--- src/rtl/audio_pkg.sv ---
// Shared audio constants and sample type used by the reverb stage and the I2S transmitter.
package audio_pkg;

  localparam int DEF_DATA_BITS = 16;
  localparam int DEF_SLOT_BITS = 32;
  localparam int DEF_CLK_DIV   = 4;

  typedef logic signed [DEF_DATA_BITS-1:0] sample_t;

  typedef enum logic {
    SLOT_LEFT  = 1'b0,
    SLOT_RIGHT = 1'b1
  } slot_e;

endpackage

--- src/rtl/i2s_bclk_gen.sv ---
// Bit-clock divider: BCLK toggles every CLK_DIV system clocks; fall_evt marks the
// clk cycle whose closing edge drives BCLK from 1 to 0.
module i2s_bclk_gen
  import audio_pkg::*;
#(
  parameter int CLK_DIV = DEF_CLK_DIV
) (
  input  logic clk,
  input  logic rst_n,
  output logic bclk,
  output logic fall_evt
);

  localparam int CNT_W = (CLK_DIV > 1) ? $clog2(CLK_DIV) : 1;
  localparam logic [CNT_W-1:0] TERM = CNT_W'(CLK_DIV - 1);

  logic [CNT_W-1:0] div_cnt;
  logic             term;

  assign term     = (div_cnt == TERM);
  assign fall_evt = term & bclk;

  always_ff @(posedge clk or negedge rst_n) begin
    if (!rst_n) begin
      div_cnt <= '0;
      bclk    <= 1'b0;
    end else if (term) begin
      div_cnt <= '0;
      bclk    <= ~bclk;
    end else begin
      div_cnt <= div_cnt + 1'b1;
    end
  end

endmodule

--- src/rtl/i2s_tx.sv ---
// Mono-to-stereo I2S transmitter with a one-entry sample holding register.
// Define I2S_TX_LEFT_JUSTIFIED_EN for left-justified framing (MSB on the LRCLK edge).
module i2s_tx
  import audio_pkg::*;
#(
  parameter int DATA_BITS = DEF_DATA_BITS,
  parameter int SLOT_BITS = DEF_SLOT_BITS,
  parameter int CLK_DIV   = DEF_CLK_DIV
) (
  input  logic                 clk,
  input  logic                 rst_n,
  input  logic                 sample_valid,
  input  logic [DATA_BITS-1:0] sample_in,
  output logic                 sample_ready,
  output logic                 i2s_bclk,
  output logic                 i2s_lrclk,
  output logic                 i2s_sdata,
  output logic                 frame_start,
  output logic                 underrun
);

  localparam int FRAME_BITS = 2 * SLOT_BITS;
  localparam int CNT_W      = $clog2(FRAME_BITS);
  localparam int IDX_W      = (DATA_BITS > 1) ? $clog2(DATA_BITS) : 1;
  localparam logic [CNT_W-1:0] LAST_BIT = CNT_W'(FRAME_BITS - 1);
  localparam logic [CNT_W-1:0] SLOT_LEN = CNT_W'(SLOT_BITS);

  logic                 bclk;
  logic                 fall_evt;
  logic [CNT_W-1:0]     bitcnt;
  logic [DATA_BITS-1:0] hold;
  logic                 hold_full;
  logic                 ready_en;
  logic [DATA_BITS-1:0] word;
  logic [DATA_BITS-1:0] last;
  slot_e                lrclk_q;
  logic                 sdata_q;

  logic                 wrap;
  logic                 load;
  logic                 take;
  logic [CNT_W-1:0]     nxt_cnt;
  logic [CNT_W-1:0]     nxt_pos;
  slot_e                nxt_slot;
  logic [DATA_BITS-1:0] nxt_word;
  logic [IDX_W-1:0]     bit_idx;
  logic                 nxt_bit;
  int                   pos;

  i2s_bclk_gen #(
    .CLK_DIV (CLK_DIV)
  ) u_bclk_gen (
    .clk      (clk),
    .rst_n    (rst_n),
    .bclk     (bclk),
    .fall_evt (fall_evt)
  );

  // Handshake: a sample transfers on any clk edge where sample_valid and sample_ready
  // are both high. sample_valid while not ready is dropped, never stalled; a lost
  // sample surfaces as an underrun at the next frame.
  assign sample_ready = ready_en & ~hold_full;
  assign take         = sample_valid & sample_ready;

  assign wrap        = (bitcnt == LAST_BIT);
  assign load        = fall_evt & wrap;
  assign frame_start = load;
  assign underrun    = load & ~hold_full;

  assign i2s_bclk  = bclk;
  assign i2s_lrclk = lrclk_q;
  assign i2s_sdata = sdata_q;

  // Next serial bit is chosen for the slot position the counter is about to enter.
  always_comb begin
    nxt_cnt  = wrap ? '0 : bitcnt + 1'b1;
    nxt_slot = (nxt_cnt >= SLOT_LEN) ? SLOT_RIGHT : SLOT_LEFT;
    nxt_pos  = (nxt_slot == SLOT_RIGHT) ? nxt_cnt - SLOT_LEN : nxt_cnt;
    nxt_word = !wrap ? word : (hold_full ? hold : last);
    pos      = int'(nxt_pos);
    bit_idx  = '0;
    nxt_bit  = 1'b0;
`ifdef I2S_TX_LEFT_JUSTIFIED_EN
    if (pos < DATA_BITS) begin
      bit_idx = IDX_W'(DATA_BITS - 1 - pos);
      nxt_bit = nxt_word[bit_idx];
    end
`else
    // Position 0 still belongs to the previous slot's word (one-BCLK delay).
    if (pos == 0) begin
      nxt_bit = (SLOT_BITS == DATA_BITS) ? word[0] : 1'b0;
    end else if (pos <= DATA_BITS) begin
      bit_idx = IDX_W'(DATA_BITS - pos);
      nxt_bit = nxt_word[bit_idx];
    end
`endif
  end

  always_ff @(posedge clk or negedge rst_n) begin
    if (!rst_n) begin
      bitcnt  <= '0;
      lrclk_q <= SLOT_LEFT;
      sdata_q <= 1'b0;
      word    <= '0;
      last    <= '0;
    end else if (fall_evt) begin
      bitcnt  <= nxt_cnt;
      lrclk_q <= nxt_slot;
      sdata_q <= nxt_bit;
      if (wrap) begin
        word <= nxt_word;
        if (hold_full) begin
          last <= hold;
        end
      end
    end
  end

  // ready_en keeps sample_ready low through reset and the first clk after release.
  always_ff @(posedge clk or negedge rst_n) begin
    if (!rst_n) begin
      hold      <= '0;
      hold_full <= 1'b0;
      ready_en  <= 1'b0;
    end else begin
      ready_en <= 1'b1;
      if (take) begin
        hold      <= sample_in;
        hold_full <= 1'b1;
      end else if (load) begin
        hold_full <= 1'b0;
      end
    end
  end

endmodule

--- config.mk ---
export PLATFORM = ihp-sg13g2
export DESIGN_NAME = i2s_tx
export DESIGN_NICKNAME = d
export VERILOG_FILES = /design/src/rtl/audio_pkg.sv /design/src/rtl/i2s_bclk_gen.sv /design/src/rtl/i2s_tx.sv
export SDC_FILE = /design/constraint.sdc
export NUM_CORES = 1
export LEC_CHECK = 0
export ABC_AREA = 1
export BUFFER_PORTS_ARGS = -buffer_cell sg13g2_buf_2
export CAP_MARGIN = 15
export CORE_ASPECT_RATIO = 0.5
export CORE_UTILIZATION = 50
export CTS_CLUSTER_SIZE = 8
export DETAILED_ROUTE_END_ITERATION = 8
export HOLD_SLACK_MARGIN = 0.05
export PLACE_DENSITY = 0.81
export SKIP_LAST_GASP = 1
export SYNTH_ARGS = -nofsm -noshare
export SYNTH_HDL_FRONTEND = slang
export SYNTH_HIERARCHICAL = 1
export SYNTH_SLANG_ARGS = --single-unit
--- constraint.sdc ---
create_clock -name clk -period 2.77 [get_ports clk]
set_clock_uncertainty 0.1 [all_clocks]
set_input_delay 0.277 -clock clk [delete_from_list [all_inputs] [get_ports clk]]
set_output_delay 0.277 -clock clk [all_outputs]
set_load 0.02 [all_outputs]
==> results of run 1 <==
[layout by cell type, fill, tap and decap left out]
master / synthesis / layout
nor2b_1: 1 / 1
nand2_2: 5 / 5
nand2_1: 50 / 50
inv_2: 2 / 2
o21ai_1: 51 / 51
xnor2_1: 2 / 2
buf_8: 1 / 1
xor2_1: 2 / 2
dfrbpq_1: 60 / 60
inv_1: 41 / 45
nor2_2: 1 / 1
buf_1: 3 / 26
tiehi: 1 / 1
nor3_2: 1 / 1
nand3_1: 25 / 25
and3_1: 3 / 3
mux2_1: 16 / 16
nor2_1: 5 / 5
a21oi_1: 3 / 3
buf_16: 0 / 16
nand4_1: 1 / 1
buf_2: 4 / 24
nor3_1: 2 / 2
[metal layers]
metal   part of all wire  routed length (um)  track usage  vias up
Metal2              0.54                4220        0.166      871
Metal3              0.45                3510       0.0999       32
Metal4             0.016                 122            0        0
Metal1                 -                   -            -     1086
Metal5                 0                   0            0        -
[power breakdown]
part / switching [mW] / internal [mW] / total, mW
Combinational: 0.0135 / 0.00851 / 0.0220
Sequential: 0.000183 / 1.17 / 1.17
Clock: 0.315 / 0.866 / 1.18
Total: 0.328 / 2.04 / 2.37
[cell families after synthesis]
group | synth area share
muxes | 0.0587
and+or+nand+nor | 0.158
AOI/OAI and AO/OA | 0.0990
xor gates and xnor gates | 0.0117
other | 0.00147
DFF | 0.594
buffers and inverters | 0.0763
[worst max-delay path by stage]
stage	from	endpoint	slack, ns	depth (start not counted)
5_1_grt	u_bclk_gen/div_cnt[1]	word[5]	0.81	9
6_report	u_bclk_gen/div_cnt[0]	word[5]	0.98	9
2_1_floorplan	u_bclk_gen/bclk	frame_start	1.61	5
3_3_place_gp	u_bclk_gen/div_cnt[0]	last[1]	1.15	9
3_5_place_dp	u_bclk_gen/div_cnt[0]	last[15]	1.02	9
4_1_cts	u_bclk_gen/div_cnt[0]	word[5]	0.98	9
[layout make-up]
class	instances	area, um^2
Clock inverter	4	21.8
Inverter	43	238
Timing Repair Buffer	50	406
Clock buffer	17	749
Fill cell	455	3550
Multi-Input combinational cell	168	1620
Tie cell	1	7.26
Sequential cell	60	2940
[through the flow]
| step | hold WS [ns] | worst slack [ns] | std cells |
|---|---|---|---|
| finish | 0.0792 | 0.981 | 343 |
| global route | 0.0587 | 0.808 | 343 |
| CTS | 0.0648 | 0.982 | 343 |
| detailed placement | 0.187 | 1.02 | 322 |
| global placement | 0.182 | 1.15 | 322 |
| floorplan | 0.168 | 1.61 | 284 |
[registers in the layout, indices dropped and copies added (netlist names)]
| register | cells |
|---|---|
| hold | 16 |
| hold_full | 1 |
| last | 16 |
| bitcnt | 5 |
| word | 16 |
| u_bclk_gen/div_cnt | 2 |
| ready_en | 1 |
| i2s_sdata | 1 |
| i2s_lrclk | 1 |
| u_bclk_gen/bclk | 1 |
[worst register-to-register path: stages, from the launching register on]
cell and delay, ns:
dfrbpq_1 0.23, nand2_2 0.07, nor2_1 0.21, inv_1 0.18, nor2_2 0.16, buf_1 0.18, buf_1 0.17, buf_1 0.18
nand2_1 0.11, o21ai_1 0.06
==> flow_metrics.tcl, run 1 <==
set metrics [dict create \
    power.total_mw 2.37 \
    finalSetupViolCount 0 \
    path_class "register to register" \
    ys_types 23 \
    grt-ovfl-total 0 \
    min_period_over_period 0.646 \
    relSlewSlack 0.901 \
    io_pins 25 \
    dieHeight_um 105 \
    r2r_slack_ns 0.98 \
    path_delay_family "buffers and inverters" \
    antennaDiodeCount 0 \
    max_stage_delay_ns 0.23 \
    drt_iter0_drc 129 \
    hp-start "sample_in[3]" \
    dpl_cell_area_um2 5210 \
    post_synth.cell_area_avg_um2 17.4 \
    ys_seq_area_frac 0.594 \
    p_leak_nw 267 \
    numPortBuffers 24 \
    clock_sinks 60 \
    cts_buffers 17 \
    hp-class "input pin to register" \
    status "complete, but fails checks" \
    vias_per_cell 5.80 \
    cts_hold_buf 0 \
    min_to "hold[3]" \
    reg2reg_depth 9 \
    crit_fanout 8 \
    place_congestion 0.473 \
    fmax_mhz 559 \
    period_minus_slack_ns 1.79 \
    drv_fanout 1 \
    cts.repair.resized 0 \
    die_w_um 176 \
    drc 0 \
    utilization 0.627 \
    synth_ff_type "dfrbpq_1" \
    synthesis.area_um2 4950 \
    cp_cell_sequence "nand2_2, nor2_1, inv_1, nor2_2, buf_1, buf_1, buf_1, nand2_1, o21ai_1" \
    drive_gt1_frac 0.146 \
    synthCells 284 \
    antenna_found_initial 0 \
    cellPowerDensity_nw_per_um2 396 \
    grt_pass1_vias 2109 \
    core-area_um2 9540 \
    rows 18 \
    ys_seq_elements 60 \
    cts_setup_buffers 0 \
    fin_setup_tns_ns 0 \
    synth_common_cells "dfrbpq_1, o21ai_1, nand2_1, inv_1, nand3_1" \
    synth_area_leaders "dfrbpq_1, o21ai_1, nand2_1" \
    syn_nets 303 \
    design_area_um2 5980 \
    grt_pass1_wl_mm 13.1 \
    grt_setup_unrepaired "false" \
    drtPass1Iterations 4 \
    end_kind "register" \
    ant_nets 0 \
    vias 1989 \
    worst_pin_slew_ns 0.248 \
    clk_latency_ns 0.29 \
    cts_tree "built" \
    wire_per_inst_um 22.9 \
    slew_violations 0 \
    syn_to_final_growth_pct 21.0 \
    path_clk_slew_ns 0.03 \
    r2r_end "word[5]" \
    min_path_cells 2 \
    grt_max_degree 17 \
    r2r-start "u_bclk_gen/div_cnt[0]" \
    yosys.cell_count.top_type "dfrbpq_1" \
    cap_violations 0 \
    startpoint_type "register" \
    clock_path_buffers 2 \
    cts_max_level 4 \
    vdd_drop_max_v 0.00246 \
    hold_viol 0 \
    path_buf_inv 4 \
    well_tap_count 0 \
    dieArea_um2 18500 \
    violations "fanout limit" \
    crit_top_cell "buf_1" \
    track_usage 0.0643 \
    start_util 0.519 \
    yosysWarnings 4 \
    num-nets-final 360 \
    drt_wl_total_mm 7.85 \
    hpwl_mm 5.88 \
    arrival_ns 1.84 \
    crit_path_top_delay_cell "dfrbpq_1" \
    cts.root.buffer_cell "buf_8" \
    synth_top_area_cell "dfrbpq_1" \
    synth.top_cell.area_share 0.594 \
    required_ns 2.82 \
]
Note: power is estimated with default switching activity, not from simulation.
==> run 2: changes to the inputs <==
- ABC_AREA: 1 -> 0
- PLACE_DENSITY: 0.81 -> 0.84
- clock period: 2.77 -> 1.5 ns (I/O delays scaled with it)
==> run 2 against run 1 <==
Effect of this change: the run still ends with fanout limit unresolved; sequential share of layout area increased by 0.51 points; non-clock buffer count grew 27; synthesized cell count down 20%; hold slack improved by 0.11 ns; global-route usage rose by 0.46 points; count of clock-buffer cells in the layout stayed put; first-iteration DRC count is 11% lower; setup slack worse by 0.90 ns; sequential power grew 84%; utilization grew 0.41 points; clock power rose by 7%; final cell count fell by 8.2%.
==> flow_metrics.tcl, run 2 <==
set metrics [dict create \
    well_tap_count 0 \
    cellPowerDensity_nw_per_um2 587 \
    synth_area_leaders "dfrbpq_1, mux2_1, o21ai_1" \
    grt_pass1_wl_mm 13.9 \
    p_leak_nw 265 \
    cap_violations 0 \
    drv_fanout 1 \
    hpwl_mm 6.01 \
    finalSetupViolCount 0 \
    track_usage 0.0688 \
    synth.top_cell.area_share 0.609 \
    yosysWarnings 4 \
    min_period_over_period 0.946 \
    r2r_slack_ns 0.12 \
    hold_viol 0 \
    min_path_cells 2 \
    clock_sinks 60 \
    status "complete, but fails checks" \
    numPortBuffers 24 \
    cts_max_level 4 \
    drt_iter0_drc 115 \
    crit_path_top_delay_cell "dfrbpq_1" \
    cp_cell_sequence "nand4_1, nor2_2, nand2_2, buf_4, nor2_1, buf_2" \
    syn_to_final_growth_pct 23.1 \
    grt_max_degree 17 \
    clock_path_buffers 2 \
    path_class "register to output pin" \
    required_ns 1.25 \
    startpoint_type "register" \
    antennaDiodeCount 0 \
    start_util 0.513 \
    vias 1965 \
    layout_commonest_cell "dfrbpq_1" \
    cts.root.buffer_cell "buf_4" \
    synth_simple_gate_area_frac 0.112 \
    drc 0 \
    num-nets-final 332 \
    ant_nets 0 \
    drive_gt1_frac 0.184 \
    fmax_mhz 704 \
    final_cell_mix "dfrbpq_1, mux2_1, buf_1" \
    hold_ws_ns 0.189 \
    ys_seq_area_frac 0.609 \
    worst_pin_slew_ns 0.230 \
    reg_top3 "hold: 16 flops, last: 16 flops, word: 16 flops" \
    fin_setup_tns_ns 0 \
    post_synth.cell_area_avg_um2 21.2 \
    synth_comb_area_leader "multiplexers" \
    min_to "word[10]" \
    path_clk_slew_ns 0.03 \
    drtPass1Iterations 4 \
    drt_wl_total_mm 8.59 \
    vias_per_cell 6.24 \
    syn_nets 247 \
    violations "fanout limit" \
    cts_buffers 17 \
    pwr-share-clk 0.362 \
    max_stage_delay_ns 0.22 \
    synth_common_cells "dfrbpq_1, mux2_1, nand2_1, o21ai_1, a21oi_1" \
    synthCells 228 \
    synth_ff_type "dfrbpq_1" \
    r2r_end "word[9]" \
    p_sw_uw 482 \
    wire_per_inst_um 27.3 \
    ys_types 28 \
    relSlewSlack 0.908 \
    synth_compound_area_frac 0.0778 \
    antenna_found_initial 0 \
    period_minus_slack_ns 1.42 \
    seq_power_share 0.617 \
    clk_latency_ns 0.33 \
    dieHeight_um 104 \
    dieArea_um2 18200 \
    slew_violations 0 \
    die_w_um 174 \
    hp-class "register to register" \
    path_buf_inv 2 \
    rows 18 \
    crit_fanout 7 \
    yosys.cell_count.top_type "dfrbpq_1" \
    ys_seq_elements 60 \
    switching_share 0.138 \
    p_int_mw 3.00 \
    core-area_um2 9410 \
    vdd_drop_max_v 0.00662 \
    synthXorXnorAreaFrac 0.0241 \
    r2r-start "bitcnt[4]" \
    end_kind "output pin" \
    grt_setup_unrepaired "false" \
    path_delay_family "simple AND/OR/NAND/NOR gates" \
    reg2reg_depth 9 \
    synth_top_area_cell "dfrbpq_1" \
    grt_pass1_vias 2105 \
    place_congestion 0.457 \
    grt-ovfl-total 0 \
    arrival_ns 1.17 \
    hp-start "word[10]" \
    power_frac_comb 0.021 \
    synth_mux_area_frac 0.139 \
    cts_tree "built" \
    synthesis.area_um2 4830 \
    io_pins 25 \
]
run 2: power groups by stage:
stage	Combinational, mW	Sequential [mW]	Clock, mW
global route	0.0788	2.15	1.35
CTS	0.0728	2.15	1.27
floorplan	0.000617	2.17	0
global placement	0.0417	2.17	0
finish	0.0737	2.15	1.26
detailed placement	0.0440	2.17	0
run 2: metrics by stage:
| step | cells | power, mW | utilization | area (um^2) | setup WS, ns |
|---|---|---|---|---|---|
| 2_1_floorplan | 228 | 2.17 | - | 4830 | 0.0740 |
| 5_1_grt | 315 | 3.58 | 0.632 | 5940 | 0.000675 |
| 4_1_cts | 311 | 3.49 | 0.626 | 5890 | 0.000425 |
| 3_5_place_dp | 270 | 2.21 | 0.548 | 5160 | 0.101 |
| 6_report | 315 | 3.49 | 0.632 | 5940 | 0.0804 |
| 3_3_place_gp | 270 | 2.21 | 0.548 | 5160 | 0.166 |
run 2: routing by layer:
metal   vias to the layer above  GRT usage  routed length [um]
Metal1                     1000          -                   -
Metal2                      913      0.181                4690
Metal3                       52      0.103                3580
Metal4                        0    0.00311                 320
Metal5                        -          0                   0
run 2: tightest hold or removal path, cell delays in order, from the launching register on:
cell,delay [ns]
dfrbpq_1,0.18
nand2_1,0.04
o21ai_1,0.04
run 2: cells by family (layout without fill, tap and decap cells):
kind of cell    after synthesis  after routing
buf+inv                      21            108
simple gates                 62             62
xor+xnor                      8              8
flops                        60             60
compound gates               40             40
mux                          36             36
other cells                   1              1
run 2: worst max path at each step:
stage / slack, ns / to / cells after the start / from
floorplan: 0.07 / last[10] / 8 / u_bclk_gen/bclk
global placement: 0.17 / last[4] / 8 / u_bclk_gen/div_cnt[0]
detailed placement: 0.10 / last[7] / 8 / u_bclk_gen/div_cnt[1]
CTS: 0.0004 / underrun / 7 / u_bclk_gen/div_cnt[0]
global route: 0.0007 / underrun / 6 / bitcnt[4]
finish: 0.08 / underrun / 6 / bitcnt[4]
run 2: final cells by class:
type | count | area (um^2)
clock buffers | 17 | 392
clock inverters | 4 | 21.8
fillers | 427 | 3470
inverters | 10 | 59.9
multi-input cells | 146 | 1710
flip-flops and latches | 60 | 2950
tie cells | 1 | 7.26
repair buffers | 77 | 804
run 2: repair_timing:
item,4_1_cts,5_1_grt
resized for setup,3,9
setup endpoints to repair,2,9
setup buffers,2,4
hold buffers,18,0
endpoints found under the hold margin,21,0
pin swaps,0,3
==> run 3: changes to the inputs <==
- CORE_MARGIN: unset -> 24
==> run 3 against run 2 <==
Effect of this change: the run still ends with fanout limit unresolved; die area grew 21%; maximum frequency grew 0.76%; power increased by 27%; critical path type unchanged; critical endpoint unchanged; largest cell class unchanged.
==> flow_metrics.tcl, run 3 (same netlist as run 2, synthesis figures left out) <==
set metrics [dict create \
    status "complete, but fails checks" \
    violations "fanout limit" \
    grt_pass1_vias 2169 \
    final_cells 322 \
    fin_setup_tns_ns 0 \
    drv_fanout 1 \
    required_ns 1.25 \
    vdd_drop_max_v 0.00595 \
    path_clk_slew_ns 0.03 \
    power.total_mw 4.41 \
    core-area_um2 8910 \
    drive_gt1_frac 0.177 \
    syn_to_final_growth_pct 31.5 \
    numPortBuffers 24 \
    cts_max_level 4 \
    power_frac_comb 0.017 \
    vias 2115 \
    p_int_mw 3.80 \
    ant_nets 0 \
    cts_buffers 17 \
    fmax_mhz 710 \
    dieHeight_um 117 \
    crit_fanout 4 \
    well_tap_count 0 \
    final_cell_mix "dfrbpq_1, buf_1, mux2_1" \
    switching_share 0.140 \
    hp-class "register to register" \
    setup_slack_ns 0.0911 \
    min_path_cells 2 \
    dr_wl_metal3_mm 3.83 \
    hold_viol 0 \
    slew_violations 0 \
    drc 0 \
    worst_pin_slew_ns 0.244 \
    wl_metal2_mm 4.97 \
    die_w_um 187 \
    clock_path_buffers 2 \
    wl_metal4_um 772 \
    cts.root.buffer_cell "buf_8" \
    min_period_over_period 0.939 \
    antennaDiodeCount 0 \
    clock_sinks 60 \
    drt_wl_total_mm 9.57 \
    finalSetupViolCount 0 \
    drt_iter0_drc 241 \
    cts_tree "built" \
    end_kind "output pin" \
    drtPass1Iterations 4 \
    grt_pass1_wl_mm 15.2 \
    start_util 0.541 \
    cap_violations 0 \
    arrival_ns 1.16 \
    pre_cts_slack_ns 0.0717 \
    hpwl_mm 5.85 \
    num-nets-final 339 \
    rows 17 \
    clk_latency_ns 0.29 \
    io_pins 25 \
    path_class "register to output pin" \
    period_minus_slack_ns 1.41 \
    wire_per_inst_um 29.7 \
    relSlewSlack 0.903 \
    p_sw_uw 616 \
    pwr-share-clk 0.495 \
    antenna_found_initial 0 \
    vias_per_cell 6.57 \
    track_usage 0.0635 \
    fillers 333 \
    startpoint_type "register" \
    reg2reg_depth 8 \
    p_leak_nw 227 \
    dieArea_um2 22000 \
    grt-ovfl-total 0 \
    dr.max_layer_used "Metal4" \
    reg_top3 "hold: 16 flops, last: 16 flops, word: 16 flops" \
    grt_max_degree 17 \
    cellPowerDensity_nw_per_um2 695 \
    layout_commonest_cell "dfrbpq_1" \
    seq_power_share 0.488 \
    place_congestion 0.463 \
    numPlacedInstances 273 \
]
-- run 3: changes by cell type in the layout (fill, tap and decap cells not counted) --
cell	before	now
buf_1	29	39
buf_16	0	16
buf_4	6	0
buf_8	16	3
dfrbpq_1	55	53
dfrbpq_2	5	7
inv_2	0	1
inv_4	1	0
-- run 3: critical path, cell delays in order (launching register included) --
cell	delay, ns
dfrbpq_2	0.19
and3_1	0.14
nand2_2	0.08
nor2_2	0.09
nand2_2	0.10
buf_8	0.10
nor2_1	0.05
buf_2	0.12
-- run 3: power groups by stage --
stage	Clock, mW	Sequential, mW	Combinational (mW)
6_report	2.18	2.15	0.0730
5_1_grt	2.28	2.15	0.0787
4_1_cts	2.20	2.15	0.0722
3_5_place_dp	0	2.17	0.0442
3_3_place_gp	0	2.17	0.0426
2_1_floorplan	0	2.17	0.000617
-- run 3: repair_timing --
action,in CTS,in global routing
hold buffers,18,0
endpoints found under the hold margin,19,0
resized for setup,3,8
setup endpoints to repair,1,4
pin swaps,1,3
setup buffers,1,9
-- run 3: layout make-up --
type / count / area (um^2) / area share
multi-input cells: 146 / 1710 / 0.269
tie cells: 1 / 7.26 / 0.00114
inverters: 10 / 56.2 / 0.00886
clock buffers: 17 / 749 / 0.118
repair buffers: 84 / 851 / 0.134
clock inverters: 4 / 21.8 / 0.00343
flip-flops and latches: 60 / 2950 / 0.465
-- run 3: path summary, 6_finish.rpt --
path,start,to,slack (ns)
setup / recovery,u_bclk_gen/bclk,underrun,0.09
hold / removal,word[2],word[2],0.20
setup reg to reg,u_bclk_gen/bclk,last[6],0.11
hold reg to reg,word[2],word[2],0.20
max in group asynchronous,rst_n,word[14],0.44
min in group asynchronous,rst_n,hold[9],0.36
-- run 3: layer usage --
layer	global-route usage	vias up
Metal1	-	1015
Metal2	0.168	975
Metal3	0.0911	125
Metal4	0.00304	0
Metal5	0	-
-- run 3: metrics by stage --
stage / utilization / area (um^2) / hold WS, ns
5_1_grt: 0.712 / 6340 / 0.203
6_report: 0.712 / 6340 / 0.199
4_1_cts: 0.702 / 6250 / 0.174
3_3_place_gp: 0.581 / 5170 / 0.173
2_1_floorplan: - / 4830 / 0.147
3_5_place_dp: 0.581 / 5170 / 0.178
